## src/rtl/bram_capture_ctrl.sv

```systemverilog
// bram_capture_ctrl: capture/readout sequencer for the FIR-output BRAM.
// On a trigger rising edge it writes DEPTH consecutive valid samples to
// addresses 0..DEPTH-1. It then holds the buffer and sweeps it out on a
// read-start rising edge. The read-data qualifiers are aligned to the BRAM
// read latency.
//
// Ports:
//   clock, i_reset       system clock; synchronous active-high reset
//   i_trigger            capture request (rising edge used)
//   i_sample_valid       FIR sample valid this cycle
//   i_clear              discard buffer, return to IDLE
//   i_read_start         readout request (rising edge used)
//   i_read_enable        readout advance / stall
//   o_wr_en, o_wr_addr   BRAM write port control
//   o_rd_en, o_rd_addr   BRAM read port control
//   o_rd_valid           BRAM read data valid this cycle
//   o_rd_last            qualifies the final readout word
//   o_full, o_busy       buffer complete / capture in progress
//   o_state              IDLE=0, CAPTURE=1, FULL=2, READOUT=3
module bram_capture_ctrl #(
  parameter int unsigned NB_ADDR    = 11,
  parameter int unsigned DEPTH      = 2048,
  parameter int unsigned RD_LATENCY = 1
) (
  input  logic               clock,
  input  logic               i_reset,
  input  logic               i_trigger,
  input  logic               i_sample_valid,
  input  logic               i_clear,
  input  logic               i_read_start,
  input  logic               i_read_enable,
  output logic               o_wr_en,
  output logic [NB_ADDR-1:0] o_wr_addr,
  output logic               o_rd_en,
  output logic [NB_ADDR-1:0] o_rd_addr,
  output logic               o_rd_valid,
  output logic               o_rd_last,
  output logic               o_full,
  output logic               o_busy,
  output logic [1:0]         o_state
);

  localparam logic [NB_ADDR-1:0] LAST_ADDR = NB_ADDR'(DEPTH - 1);

  typedef enum logic [1:0] {
    ST_IDLE    = 2'd0,
    ST_CAPTURE = 2'd1,
    ST_FULL    = 2'd2,
    ST_READOUT = 2'd3
  } state_t;

  state_t                  state_q, state_d;
  logic [NB_ADDR-1:0]      wr_cnt_q, wr_cnt_d;
  logic [NB_ADDR-1:0]      rd_cnt_q, rd_cnt_d;
  logic                    trig_prev_q, trig_prev_d;
  logic                    start_prev_q, start_prev_d;
  logic [RD_LATENCY-1:0]   rd_valid_q, rd_valid_d;
  logic [RD_LATENCY-1:0]   rd_last_q, rd_last_d;
  logic                    trig_edge;
  logic                    start_edge;
  logic                    wr_en_c;
  logic                    rd_en_c;

  assign trig_edge  = i_trigger & ~trig_prev_q;
  assign start_edge = i_read_start & ~start_prev_q;

  // State, counters and read-qualifier pipeline.
  // The edge registers follow their inputs even during reset, so a level that
  // is already high when reset is released is not taken for a new edge.
  always_ff @(posedge clock) begin
    trig_prev_q  <= trig_prev_d;
    start_prev_q <= start_prev_d;
    if (i_reset) begin
      state_q    <= ST_IDLE;
      wr_cnt_q   <= '0;
      rd_cnt_q   <= '0;
      rd_valid_q <= '0;
      rd_last_q  <= '0;
    end else begin
      state_q    <= state_d;
      wr_cnt_q   <= wr_cnt_d;
      rd_cnt_q   <= rd_cnt_d;
      rd_valid_q <= rd_valid_d;
      rd_last_q  <= rd_last_d;
    end
  end

  // Next-state, counter and port-enable logic.
  always_comb begin
    state_d      = state_q;
    wr_cnt_d     = wr_cnt_q;
    rd_cnt_d     = rd_cnt_q;
    trig_prev_d  = i_trigger;
    start_prev_d = i_read_start;
    wr_en_c      = 1'b0;
    rd_en_c      = 1'b0;
    rd_valid_d   = '0;
    rd_last_d    = '0;

    unique case (state_q)
      ST_IDLE: begin
        if (trig_edge) begin
          state_d  = ST_CAPTURE;
          wr_cnt_d = '0;
        end
      end
      ST_CAPTURE: begin
        wr_en_c = i_sample_valid;
        // Counter stops at the last address; it never wraps.
        if (i_sample_valid) begin
          if (wr_cnt_q == LAST_ADDR) state_d = ST_FULL;
          else                       wr_cnt_d = wr_cnt_q + NB_ADDR'(1);
        end
      end
      ST_FULL: begin
        if (start_edge) begin
          state_d  = ST_READOUT;
          rd_cnt_d = '0;
        end
      end
      ST_READOUT: begin
        rd_en_c = i_read_enable;
        if (i_read_enable) begin
          if (rd_cnt_q == LAST_ADDR) state_d = ST_FULL;
          else                       rd_cnt_d = rd_cnt_q + NB_ADDR'(1);
        end
      end
      default: state_d = ST_IDLE;
    endcase

    // Clear beats trigger/start/advance, including in IDLE.
    if (i_clear) begin
      state_d  = ST_IDLE;
      wr_cnt_d = '0;
      rd_cnt_d = '0;
      wr_en_c  = 1'b0;
      rd_en_c  = 1'b0;
    end

    if (i_reset) begin
      wr_en_c = 1'b0;
      rd_en_c = 1'b0;
    end

    // Valid/last ride a shift register matching the BRAM read latency.
    rd_valid_d[0] = rd_en_c;
    rd_last_d[0]  = rd_en_c & (rd_cnt_q == LAST_ADDR);
    for (int i = 1; i < int'(RD_LATENCY); i++) begin
      rd_valid_d[i] = rd_valid_q[i-1];
      rd_last_d[i]  = rd_last_q[i-1];
    end
  end

  assign o_wr_en    = wr_en_c;
  assign o_wr_addr  = wr_cnt_q;
  assign o_rd_en    = rd_en_c;
  assign o_rd_addr  = rd_cnt_q;
  assign o_rd_valid = rd_valid_q[RD_LATENCY-1];
  assign o_rd_last  = rd_last_q[RD_LATENCY-1];
  assign o_full     = (state_q == ST_FULL) || (state_q == ST_READOUT);
  assign o_busy     = (state_q == ST_CAPTURE);
  assign o_state    = state_q;

endmodule

```

## config.mk

```make
export PLATFORM = ihp-sg13g2
export DESIGN_NAME = bram_capture_ctrl
export DESIGN_NICKNAME = d
export VERILOG_FILES = /design/src/rtl/bram_capture_ctrl.sv
export SDC_FILE = /design/constraint.sdc
export NUM_CORES = 1
export LEC_CHECK = 0
export BUFFER_PORTS_ARGS = -buffer_cell sg13g2_buf_2
export CORE_MARGIN = 20
export CORE_UTILIZATION = 59
export DETAILED_ROUTE_END_ITERATION = 7
export GPL_ROUTABILITY_DRIVEN = 0
export GPL_TIMING_DRIVEN = 0
export PLACE_DENSITY = 0.95
export SETUP_SLACK_MARGIN = 0.05
export SLEW_MARGIN = 20
export SYNTH_ARGS = -nofsm -noshare
export SYNTH_HDL_FRONTEND = slang
export SYNTH_SLANG_ARGS = --single-unit
export TNS_END_PERCENT = 30
```

## constraint.sdc

```tcl
create_clock -name clock -period 3.85 [get_ports clock]
set_clock_uncertainty 0.15 [all_clocks]
set_input_delay 0.385 -clock clock [delete_from_list [all_inputs] [get_ports clock]]
set_output_delay 0.385 -clock clock [all_outputs]
set_load 0.1 [all_outputs]
```

# After elaboration in Yosys (flattened, before gate mapping)
# Cells that the tools add are included.
# Widths: inputs -> output; s select.
[word_totals] register_bits=28 latch_bits=0 ram_bits=0 rom_bits=0 out_inout_bits=30 word_cells=56 memories=0
[classes] add_sub_neg=2 multipliers=0 div=0 magnitude_cmp=0 n_eq_ne=13 shift=0 muxes=21 n_bitwise=5 n_reduce_logical=8
[ops] cell="$mux 11" count=6
[ops] cell="$pmux 11 s2" count=2
[ops] cell="$add 11x1->11 const B" count=2
[ops] cell="$eq 11x11->1 const B" count=2
[ops] cell="$ne 2x2->1 const B" count=7
[ops] cell="$mux 2" count=6
[ops] cell="$pmux 2 s4" count=1
[ops] cell="$reduce_and 4->1" count=2
[ops] cell="$mux 1" count=6
[ops] cell="$reduce_and 6->1" count=1
[ops] cell="$eq 2x2->1 const B" count=2
[ops] cell="$reduce_bool 2->1" count=2
[ops] cell="$and 1x1->1" count=3
[ops] cell="$eq 2x1->1 const B" count=1
[ops] cell="$logic_not 2->1" count=1
[ops] cell="$ne 2x1->1 const B" count=1
[ops] cell="$not 1->1" count=2
[ops] cell="$reduce_or 2->1" count=1
[ops] cell="$logic_or 1x1->1" count=1

# Longest topological paths before layout
# Gate-level depths: netlist (run 1).
[logic_depth] depth_word=5 depth_mapped=8 depth_no_buf=7

# Least setup slack after synthesis (run 1)
# Ideal clock, no wire load.
[synth_timing] path_kind="reg-to-reg" from="register state_q[1] (netlist: o_state[1])" to="register wr_cnt_q[3] (netlist: o_wr_addr[3])" setup_ns=0.130 arrival_ns=1.951 required_time_ns=3.570 slack_ns=1.620 path_stages_with_launch=8 n_path_buf=0 cell_sequence="dfrbpq_1 > inv_2 > nand2_2 > inv_2 > nand2_1 > nor2_1 > nand3b_1 > o21ai_1"
[synth_between] elab_chain_cells=3 elab_cells_between_ends=8 cone_classes="eq/ne (4); mux (1); reduce/logical (3)"
[synth_rtl] item="start: declaration" line_no="52" text="state_t state_q, state_d;"
[synth_rtl] item="start signal: assignment" line_no="80" text="state_q <= state_d;"
[synth_rtl] item="$eq 2x1->1 (*)"
[synth_rtl] item="via o_busy" line_no="39" text="output logic o_busy,"
[synth_rtl] item="$ne 2x2->1 (no line) or $reduce_bool 2->1 (tied branches)"
[synth_rtl] item="$reduce_and 4->1 (no line)"
[synth_rtl] item="end signal: assignment" line_no="81" text="wr_cnt_q <= wr_cnt_d;"
[synth_rtl] item="end: declaration" line_no="53" text="logic [NB_ADDR-1:0] wr_cnt_q, wr_cnt_d;"
# The timed path passes the listed nets; every way through them passes the cells marked *.
# A chain may end at the register's enable or synchronous reset.

# Worst setup path after layout (run 1)
[layout_timing] from="register state_q[1] (netlist: o_state[1])" to="output o_wr_en"
[layout_between] elab_chain_cells=4
[layout_rtl] item="$eq 2x1->1" line_no="100" text="unique case (state_q)"
[layout_rtl] item="$mux 1" line_no="100"
[layout_rtl] item="$mux 1" line_no="132" text="if (i_clear) begin"
[layout_rtl] item="$mux 1" line_no="140" text="if (i_reset) begin"
[layout_rtl] item="end: declaration" line_no="32" text="output logic o_wr_en,"
# No other way between the ends.

==> summary.md, run 1 <==
| Metric | Value |
|---|---|
| Status | `finished, final reports clean` |
| Critical Path RT | `3.31 ns` |
| Placed cell area | `3430 µm²` |
| Hold-fix buffers, CTS | `0` |
| Seq/Total Area, Yosys | `48.1%` |
| TritonCTS Buffers | `5` |
| Largest net degree at the start of global routing | `9` |
| Multi-input gate area | `1320 µm²` |
| 1st-pass router iterations | `4` |
| Most common cell after layout, fill and taps aside | `buf_2` |
| Sw Share | `15.5%` |
| P_int | `0.422 mW` |
| Core Rows | `17` |
| Register bit total from synthesis | `28` |
| Clk sinks | `28` |
| Worst R2R Start | `o_rd_addr[0]$_SDFFE_PP0P_` |
| Period utilization | `50.7%` |
| Via Count | `1485` |
| Vias in the first global route | `1493` |
| Total negative slack | `0 ns` |
| Compound-Gate Fraction of Synth Area | `15.6%` |
| Place WS | `2.11 ns` |
| Unrepaired setup endpoints after global routing | `no` |
| Post-DR wirelength/cell | `22.1 µm` |
| Die area | `12000 µm²` |
| First-pass GRT wire length | `9100 µm` |
| Reg2reg end | `o_rd_addr[9]$_SDFFE_PP0P_` |
| Post-synthesis simple-gate area fraction | `29.5%` |
| Pwr dens | `144 nW/µm²` |
| Main combinational cell family by area after synthesis | `simple AND/OR/NAND/NOR gates` |
| Num ports | `37` |
| Share of cells above drive strength 1 | `21.5%` |
| Post-detail-place hpwl | `4460 µm` |
| Worst Max-Slew Pin Slew | `0.301 ns` |
| Sequential cell area | `1370 µm²` |
| Final hold vios | `0` |
| Initial antenna violation count | `0` |
| Critical Path Fanout Max | `8` |
| Logic pwr share | `4.8%` |
| Max VDD drop | `0.990 mV` |
| Area share of xor/xnor cells in the synthesized design | `1.02%` |
| Fill count | `198` |
| Core Area | `4440 µm²` |
| Post-cts sizing count | `0` |
| WP data arrival | `1.42 ns` |
| Critical path capture point | `o_wr_en` |
| Detailed Route Iter0 Violations | `101` |
| N_taps | `0` |
| Critical Path Source Type | `flip-flop` |
| Design Area, Final | `3470 µm²` |
| Clock power frac | `17.1%` |
| Synth Cell Area | `2850 µm²` |
| Reg-to-reg setup timing slack | `2.16 ns` |
| Port Buffers | `36` |
| Worst skew pair latency | `0.21 ns` |
| WHS Path Cells | `1` |
| Leak Pwr | `76.7 nW` |
| Max-fanout violation count | `0` |
| Die X | `110 µm` |
| Chip height | `110 µm` |
| Hold slack | `0.117 ns` |
| # setup viols final | `0` |
| Switching Power | `0.0773 mW` |
| Most frequent cells in the layout | `buf_2 (43), dfrbpq_1 (28), tiehi (28), a21oi_1 (23), nor2_1 (20)` |
| Setup crit end kind | `primary output` |
| TritonCTS clock tree | `built` |
| Drt total wl | `5650 µm` |
| WS Path Type | `reg2out` |
| Clock Tree Root | `buf_2` |
| Max_cap viols | `0` |
| Nets | `265` |
| Cells after synthesis | `181` |
| Worst setup path startpoint | `o_state[1]$_SDFFE_PP0P_` |
| Fmax | `512 MHz` |
| Clock Pin Slew Worst Setup and Hold Paths | `0.08 ns` |
| GRT Util Overall | `6.70%` |
| Netlist cell types | `30` |
| Slew Viols, Final | `0` |
| Post-CTS setup buffers | `0` |
| CTS H-tree depth | `2` |
| Synthesis-to-layout area growth | `21.7%` |
| Antenna Cells | `0` |
| Synth Warn # | `1` |
| Final WS setup | `1.90 ns` |
| Multiplexer share of the synthesized area | `0%` |
| Vias per inst | `5.80` |
| Shortest period the worst path allows | `1.95 ns` |
| Effective utilization at floorplan | `64.3%` |
| Final ANT Viol Nets | `0` |
| Flop pwr share | `78.2%` |
| CTS max path bufs | `2` |
| Synth Area per Inst | `15.8 µm²` |
| Worst Hold Class | `in2reg` |
| Total grt overflow | `0` |
| Drc violations | `0` |
| Max_slew headroom | `88.0%` |
| Worst reg-to-reg path cell count | `8` |
[flip-flops by register name, indices dropped and copies added, names as in the netlist]
register / flops
o_state: 2
o_rd_addr: 11
o_wr_addr: 11
trig_prev_q: 1
o_rd_valid: 1
start_prev_q: 1
o_rd_last: 1
[cells by family after synthesis]
family,count (synthesis)
buffers and inverters,18
and+or+nand+nor,86
xor gates and xnor gates,2
other,1
DFF,28
AOI/OAI and AO/OA,46
[routing by layer]
metal	vias up	wire length, µm	share of wire (%)	track usage [%]
Metal4	0	126	2.2	0
Metal2	670	2990	53	17.0
Metal3	24	2540	45	10.6
Metal1	791	-	-	-
Metal5	-	0	0	0
[worst max-delay path, cell delays in order (launching register included)]
cell      delay, ns
dfrbpq_1       0.21
buf_1          0.16
inv_2          0.08
nand2_2        0.12
inv_2          0.09
nand2_1        0.12
nor2_1         0.15
buf_2          0.26
[synth_stat cells]
| master | n | area [µm²] |
|---|---|---|
| a22oi_1 | 1 | 10.8 |
| inv_1 | 8 | 43.5 |
| buf_4 | 3 | 43.5 |
| nand3_1 | 10 | 90.7 |
| nand2_1 | 10 | 72.6 |
| nand3b_1 | 8 | 102 |
| buf_2 | 2 | 18.1 |
| a21oi_1 | 23 | 209 |
| or2_1 | 2 | 18.1 |
| o21ai_1 | 17 | 154 |
| nor2b_1 | 1 | 9.07 |
| nor3_1 | 6 | 54.4 |
| nor2_1 | 20 | 145 |
| tiehi | 1 | 7.26 |
| nand2_2 | 2 | 21.8 |
| buf_8 | 1 | 23.6 |
| and4_1 | 1 | 14.5 |
| a221oi_1 | 4 | 58.1 |
| xnor2_1 | 2 | 29.0 |
| nand4_1 | 9 | 98.0 |
| and3_1 | 5 | 63.5 |
| nor3_2 | 1 | 16.3 |
| dfrbpq_1 | 28 | 1370 |
| and2_1 | 5 | 45.4 |
| inv_2 | 2 | 14.5 |
| nor4_2 | 2 | 43.5 |
| or4_1 | 2 | 29.0 |
| nand2b_1 | 2 | 18.1 |
| a21oi_2 | 1 | 14.5 |
| buf_1 | 2 | 14.5 |
[worst min path at each step]
| stage | startpoint | end | slack (ns) |
|---|---|---|---|
| 6_report | i_trigger | trig_prev_q$_DFF_P_ | 0.12 |
| 3_5_place_dp | o_wr_addr[10]$_SDFFE_PP0P_ | o_wr_addr[10]$_SDFFE_PP0P_ | 0.15 |
| 4_1_cts | i_trigger | trig_prev_q$_DFF_P_ | 0.11 |
| 3_3_place_gp | o_wr_addr[10]$_SDFFE_PP0P_ | o_wr_addr[10]$_SDFFE_PP0P_ | 0.14 |
| 5_1_grt | i_trigger | trig_prev_q$_DFF_P_ | 0.08 |
| 2_1_floorplan | i_read_start | start_prev_q$_DFF_P_ | 0.27 |
[power by group through the flow]
stage / clock network [mW] / logic [mW] / registers [mW]
detailed placement: 0 / 0.0227 / 0.399
global placement: 0 / 0.0215 / 0.399
global route: 0.0949 / 0.0261 / 0.390
floorplan: 0 / 0.0134 / 0.402
CTS: 0.0853 / 0.0229 / 0.390
finish: 0.0853 / 0.0237 / 0.390
[layout make-up]
| cell class | count | area share (%) |
|---|---|---|
| plain buffers | 8 | 2.87 |
| clock buffers | 5 | 1.31 |
| inverters | 10 | 1.67 |
| multi-input cells | 134 | 37.9 |
| flip-flops and latches | 28 | 39.5 |
| tie cells | 28 | 5.85 |
| repair buffers | 43 | 10.9 |
[metrics by stage]
stage	std cells	power [mW]	utilization [%]
floorplan	208	0.415	-
finish	256	0.499	78.2
CTS	256	0.499	78.2
global placement	244	0.421	76.0
global route	256	0.511	78.2
detailed placement	251	0.422	77.2
(Power assumes the default switching activity.)
==> run 2: changes to the inputs <==
- CORE_UTILIZATION: 59 -> 55
- PLACE_DENSITY: 0.95 -> 0.91
- clock period: 3.85 -> 1.9 ns (I/O delays scaled with it)
==> run 2 against run 1 <==
Effect of this change: die area up 4.6%; via count up 1.2%; power up 110%.
==> summary.md, run 2 (synthesized netlist as in run 1, its figures left out) <==
| Metric | Value |
|---|---|
| Switching Power | `0.147 mW (+90%)` |
| Clock Pin Slew Worst Setup and Hold Paths | `0.05 ns (-0.03 ns)` |
| Worst skew pair latency | `0.19 ns (-0.02 ns)` |
| First-pass GRT wire length | `9070 µm (-0.31%)` |
| N_taps | `0 (unchanged)` |
| Final ANT Viol Nets | `0 (unchanged)` |
| Placed cell area | `3430 µm² (+0.21%)` |
| Die X | `112 µm (+2.3%)` |
| Slew Viols, Final | `0 (unchanged)` |
| Post-detail-place hpwl | `4460 µm (about the same)` |
| Critical Path Fanout Max | `8 (unchanged)` |
| Metal3 Usage GRT | `10.1% (-0.48 points)` |
| Pwr dens | `298 nW/µm² (+110%)` |
| Largest net degree at the start of global routing | `9 (unchanged)` |
| CTS max path bufs | `2 (unchanged)` |
| Critical Path Source Type | `flip-flop` |
| Vias per inst | `5.83 (+0.43%)` |
| WS Path Type | `reg2reg` |
| Cells after DPL | `251 (unchanged)` |
| Sw Share | `13.9% (-1.6 points)` |
| Flop pwr share | `75.6% (-2.6 points)` |
| Final hold vios | `0 (unchanged)` |
| GRT Util Overall | `6.41% (-0.29 points)` |
| P_int | `0.909 mW (+120%)` |
| TritonCTS clock tree | `built` |
| Core Rows | `18 (+1)` |
| Port Buffers | `36 (unchanged)` |
| Detailed Route Iter0 Violations | `88 (-13%)` |
| Most frequent cells in the layout | `buf_2 (38), dfrbpq_1 (28), tiehi (28), a21oi_1 (23), nor2_1 (18)` |
| Vias in the first global route | `1500 (+0.47%)` |
| Drt total wl | `5510 µm (-2.6%)` |
| Nets | `267 (+0.75%)` |
| Leak Pwr | `94.2 nW (+23%)` |
| Unrepaired setup endpoints after global routing | `no` |
| Worst setup path startpoint | `o_rd_addr[0]$_SDFFE_PP0P_` |
| Fill count | `252 (+27%)` |
| Worst reg-to-reg path cell count | `8 (unchanged)` |
| Total grt overflow | `0 (unchanged)` |
| Total negative slack | `0 ns (unchanged)` |
| Antenna Cells | `0 (unchanged)` |
| Chip height | `112 µm (+2.3%)` |
| CP dominant cell by count | `buf_1` |
| Share of cells above drive strength 1 | `22.1% (+0.61 points)` |
| Die area | `12600 µm² (+4.6%)` |
| Core Area | `4870 µm² (+9.6%)` |
| Global-route Metal4 utilization | `0% (unchanged)` |
| Metal2 Resource Use GR | `16.4% (-0.67 points)` |
| Status | `finished, final reports clean` |
| Worst path max stage delay | `0.29 ns (+0.03 ns)` |
| Shortest period the worst path allows | `1.67 ns` |
| Worst R2R Start | `o_rd_addr[0]$_SDFFE_PP0P_` |
| Worst Max-Slew Pin Slew | `0.318 ns (+0.0173 ns)` |
| WHS Path Cells | `3 (+2)` |
| Clk sinks | `28 (unchanged)` |
| Drc violations | `0 (unchanged)` |
| # setup viols final | `0 (unchanged)` |
| Max_cap viols | `0 (unchanged)` |
| 1st-pass router iterations | `4 (unchanged)` |
| Most common cell after layout, fill and taps aside | `buf_2` |
| Max-fanout violation count | `0 (unchanged)` |
| Max VDD drop | `2.00 mV (+100%)` |
| Worst-path cell chain | `buf_1, nand3_1, nor4_2, nand3b_1, buf_8, buf_1, o21ai_1, a21oi_1` |
| Crit path buffers/inverters | `3 (-1)` |
| Fmax | `600 MHz` |
| Post-cts sizing count | `0 (unchanged)` |
| Clock Tree Root | `buf_4` |
| Logic pwr share | `4.8% (about the same)` |
| Hold slack | `0.0499 ns (-0.0674 ns)` |
| Period utilization | `87.7%` |
| Setup crit end kind | `flip-flop` |
| Initial antenna violation count | `0 (unchanged)` |
| Gr busiest metal | `Metal2` |
| Design Area, Final | `3540 µm² (+1.9%)` |
| WP data arrival | `1.58 ns (+0.16 ns)` |
| Via Count | `1503 (+1.2%)` |
| CTS H-tree depth | `2 (unchanged)` |
| HP Start | `i_sample_valid` |
| Critical Path RT | `1.82 ns (-1.49 ns)` |
| WP depth | `8 (+1)` |
| Max_slew headroom | `87.3% (-0.69 points)` |
| Post-DR wirelength/cell | `21.3 µm (-3.4%)` |
| Slowest-stage cell, CP | `nand3_1` |
| TritonCTS Buffers | `5 (unchanged)` |
| Synthesis-to-layout area growth | `24.0%` |
| Effective utilization at floorplan | `58.7% (-5.6 points)` |
| Worst path top cell family by delay | `simple AND/OR/NAND/NOR gates` |
| Worst Hold Class | `in2reg` |
| Post-CTS setup buffers | `0 (unchanged)` |
| Finished Layout Cells | `258 (+0.78%)` |
| Hold-fix buffers, CTS | `2 (+2)` |
| Num ports | `37 (unchanged)` |
| Clock power frac | `19.6% (+2.5 points)` |
[run 2: changes by cell type in the layout (fill, tap and decap cells not counted)]
cell | previous run | this run
buf_2 | 43 | 38
buf_4 | 3 | 8
dlygate4sd3_1 | 0 | 2
nor2_1 | 20 | 18
nor2_2 | 0 | 2
[run 2: worst reg2reg max path, stage delays in order (launching register included)]
cell      delay (ns)
dfrbpq_1        0.19
buf_1           0.15
nand3_1         0.29
nor4_2          0.22
nand3b_1        0.13
buf_8           0.09
buf_1           0.16
o21ai_1         0.11
a21oi_1         0.07
[run 2: layer usage]
metal / share of wire (%) / vias to the layer above / wire (µm)
Metal2: 51 / 653 / 2800
Metal3: 45 / 48 / 2480
Metal1: - / 802 / -
Metal5: 0 / - / 0
Metal4: 4.1 / 0 / 226
[run 2: layout make-up]
type / count / area, µm² / area share (%)
inverters: 10 / 58.1 / 1.64
multi-input cells: 134 / 1320 / 37.4
flip-flops and latches: 28 / 1370 / 38.7
plain buffers: 8 / 99.8 / 2.82
repair buffers: 45 / 410 / 11.6
tie cells: 28 / 203 / 5.74
clock buffers: 5 / 72.6 / 2.05
[run 2: final timing paths]
kind,end,slack (ns)
setup / recovery,o_rd_addr[7]$_SDFFE_PP0P_,0.23
hold / removal,o_state[1]$_SDFFE_PP0P_,0.05
setup reg to reg,o_rd_addr[7]$_SDFFE_PP0P_,0.23
hold reg to reg,o_wr_addr[10]$_SDFFE_PP0P_,0.16
[run 2: through the flow]
step	setup slack, ns	utilization, %	power [mW]
finish	0.235	72.7	1.06
detailed placement	0.256	70.6	0.856
floorplan	0.00414	-	0.841
global route	0.0883	72.7	1.09
global placement	0.491	69.5	0.854
CTS	0.236	72.7	1.06
[run 2: power groups by stage]
stage          sequential, mW  clock, mW  combinational [mW]
3_3_place_gp            0.809          0              0.0444
6_report                0.799      0.207              0.0504
5_1_grt                 0.798      0.233              0.0559
3_5_place_dp            0.809          0              0.0467
4_1_cts                 0.798      0.216              0.0492
2_1_floorplan           0.814          0              0.0274
==> run 3: changes to the inputs <==
- BUFFER_PORTS_ARGS: -buffer_cell sg13g2_buf_2 -> -buffer_cell sg13g2_buf_1
- CORE_MARGIN: 20 -> unset
- REMOVE_ABC_BUFFERS: unset -> 1
==> run 3 against run 2 <==
Effect of this change: via count fell by 3.9%; first-iteration DRC count rose by 10%; core utilization fell by 3.2 points; critical endpoint is now o_rd_en; largest power group unchanged.
==> summary.md, run 3 (synthesized netlist as in run 1, its figures left out) <==
| Metric | Value |
|---|---|
| CP dominant cell by count | `buf_1` |
| Design Area, Final | `3380 µm² (-4.5%)` |
| CTS max path bufs | `2 (unchanged)` |
| Worst R2R Start | `o_state[0]$_SDFFE_PP0P_` |
| Most frequent cells in the layout | `buf_1 (43), dfrbpq_1 (28), tiehi (28), a21oi_1 (23), nor2_1 (20)` |
| Num ports | `37 (unchanged)` |
| Nets | `260 (-2.6%)` |
| Post-CTS setup buffers | `0 (unchanged)` |
| 1st-pass router iterations | `4 (unchanged)` |
| Drt total wl | `5130 µm (-6.9%)` |
| Most common cell after layout, fill and taps aside | `buf_1` |
| Leak Pwr | `104 nW (+10%)` |
| Max_slew headroom | `82.9% (-4.4 points)` |
| Worst path top cell family by delay | `buffers and inverters` |
| Total grt overflow | `0 (unchanged)` |
| # setup viols final | `0 (unchanged)` |
| Reg-to-reg setup timing slack | `0.28 ns (+0.05 ns)` |
| GRT Util Overall | `6.54% (+0.13 points)` |
| Metal4 wire len | `186 µm (-18%)` |
| WP data arrival | `1.38 ns (-0.20 ns)` |
| Clock Tree Root | `buf_4` |
| Placed cell area | `3270 µm² (-4.8%)` |
| Fmax | `580 MHz (-3.3%)` |
| Status | `finished, final reports clean` |
| WS Path Type | `reg2out` |
| Period utilization | `90.7% (+3.0 points)` |
| Share of cells above drive strength 1 | `5.58% (-17 points)` |
| Vias per inst | `5.76 (-1.2%)` |
| Effective utilization at floorplan | `58.7% (unchanged)` |
| TritonCTS Buffers | `5 (unchanged)` |
| Largest net degree at the start of global routing | `9 (unchanged)` |
| Antenna Cells | `0 (unchanged)` |
| Final hold vios | `0 (unchanged)` |
| Port Buffers | `36 (unchanged)` |
| Slowest-stage cell, CP | `buf_1` |
| Worst Hold Class | `in2reg` |
| Unrepaired setup endpoints after global routing | `yes` |
| Via Count | `1445 (-3.9%)` |
| Shortest period the worst path allows | `1.72 ns (+0.0577 ns)` |
| Die X | `107 µm (-4.5%)` |
| Wire length on Metal2 | `2740 µm (-2.0%)` |
| Final ANT Viol Nets | `0 (unchanged)` |
| Critical path capture point | `o_rd_en` |
| Chip height | `107 µm (-4.5%)` |
| Synthesis-to-layout area growth | `18.5%` |
| Critical Path Source Type | `flip-flop` |
| CTS H-tree depth | `2 (unchanged)` |
| Worst setup path startpoint | `o_state[1]$_SDFFE_PP0P_` |
| Slew Viols, Final | `0 (unchanged)` |
| Fill count | `251 (-0.40%)` |
| Crit path buffers/inverters | `2 (-1)` |
| WL Metal3 | `2200 µm (-11%)` |
| Die area | `11500 µm² (-8.7%)` |
| Worst Max-Slew Pin Slew | `0.429 ns (+0.111 ns)` |
| Top routing layer used | `Metal4` |
| First-pass GRT wire length | `8240 µm (-9.1%)` |
| N_taps | `0 (unchanged)` |
| Critical Path RT | `1.56 ns (-0.26 ns)` |
| Post-DR wirelength/cell | `20.4 µm (-4.3%)` |
| Hold slack | `0.0557 ns (+0.00589 ns)` |
| Worst reg-to-reg path cell count | `8 (unchanged)` |
| Reg2reg end | `o_wr_addr[1]$_SDFFE_PP0P_` |
| Multi-input gate area | `1320 µm² (-0.55%)` |
| Drc violations | `0 (unchanged)` |
| Clock Pin Slew Worst Setup and Hold Paths | `0.05 ns (about the same)` |
| Critical Path Fanout Max | `8 (unchanged)` |
| Worst path max stage delay | `0.37 ns (+0.08 ns)` |
| Setup crit end kind | `primary output` |
| Clk sinks | `28 (unchanged)` |
| Post-detail-place hpwl | `4050 µm (-9.2%)` |
| TritonCTS clock tree | `built` |
| Worst-path cell chain | `buf_1, nand3_1, nor2_1, buf_1` |
| Worst skew pair latency | `0.20 ns (about the same)` |
| Core Area | `4870 µm² (unchanged)` |
| Max_cap viols | `0 (unchanged)` |
| Core Rows | `18 (unchanged)` |
| Vias in the first global route | `1399 (-6.7%)` |
| Sequential cell area | `1370 µm² (unchanged)` |
| Max VDD drop | `1.77 mV (-12%)` |
| Pwr dens | `312 nW/µm² (+4.5%)` |
| Initial antenna violation count | `0 (unchanged)` |
| Max-fanout violation count | `0 (unchanged)` |
| Detailed Route Iter0 Violations | `97 (+10%)` |
| WP depth | `4 (-4)` |
[run 3: changes by cell type in the layout (fill, tap and decap cells not counted)]
cell / delta
buf_1: +34
buf_2: -38
buf_4: -2
buf_8: -1
nor2_1: +2
nor2_2: -2
[run 3: cell type report]
type,instances,area share [%]
Sequential cell,28,40.6
Multi-Input combinational cell,134,38.9
Timing Repair Buffer,46,10.6
Tie cell,28,6.01
Clock buffer,5,2.15
Inverter,10,1.72
[run 3: worst min-delay path by stage]
stage | startpoint | endpoint | slack [ns] | cells after the start
after floorplan | i_read_start | start_prev_q$_DFF_P_ | 0.07 | 0
after global routing | i_sample_valid | o_state[1]$_SDFFE_PP0P_ | 0.06 | 3
final | i_sample_valid | o_state[1]$_SDFFE_PP0P_ | 0.06 | 3
after detailed placement | i_trigger | trig_prev_q$_DFF_P_ | 0.14 | 1
after CTS | i_sample_valid | o_state[1]$_SDFFE_PP0P_ | 0.05 | 3
after global placement | o_wr_addr[10]$_SDFFE_PP0P_ | o_wr_addr[10]$_SDFFE_PP0P_ | 0.14 | 2
[run 3: routing by layer]
metal,track usage (%),up-vias
Metal1,-,780
Metal2,17.0,625
Metal3,10.0,40
Metal4,0,0
Metal5,0,-
[run 3: worst reg2reg max path: cells and delay by family, from the launching register on]
family / cells / stage delay (ns)
flip-flops: 1 / 0.17
AND/OR/NAND/NOR: 2 / 0.33
buffers and inverters: 3 / 0.39
AO/OA/AOI/OAI: 3 / 0.47
[run 3: report_power, final]
group          internal [mW]  switching [mW]
combinational         0.0109          0.0343
clock                 0.0973           0.114
sequential             0.797         0.00134
[run 3: what timing repair did]
item / CTS / global route
endpoints found under the setup margin: 1 / 2
endpoints found under the hold margin: 2 / 0
hold buffers: 2 / 0
cloned: 0 / 0
gates resized for setup: 1 / 1
[run 3: through the flow]
stage	setup TNS, ns	total power, mW	cells	setup slack, ns	utilization (%)
finish	0	1.05	251	0.177	69.5
floorplan	-3.14	0.838	200	-0.590	-
global route	0	1.09	251	0.0466	69.5
detailed placement	0	0.850	244	0.276	67.2
CTS	0	1.06	251	0.162	69.4
global placement	0	0.848	236	0.399	66.0
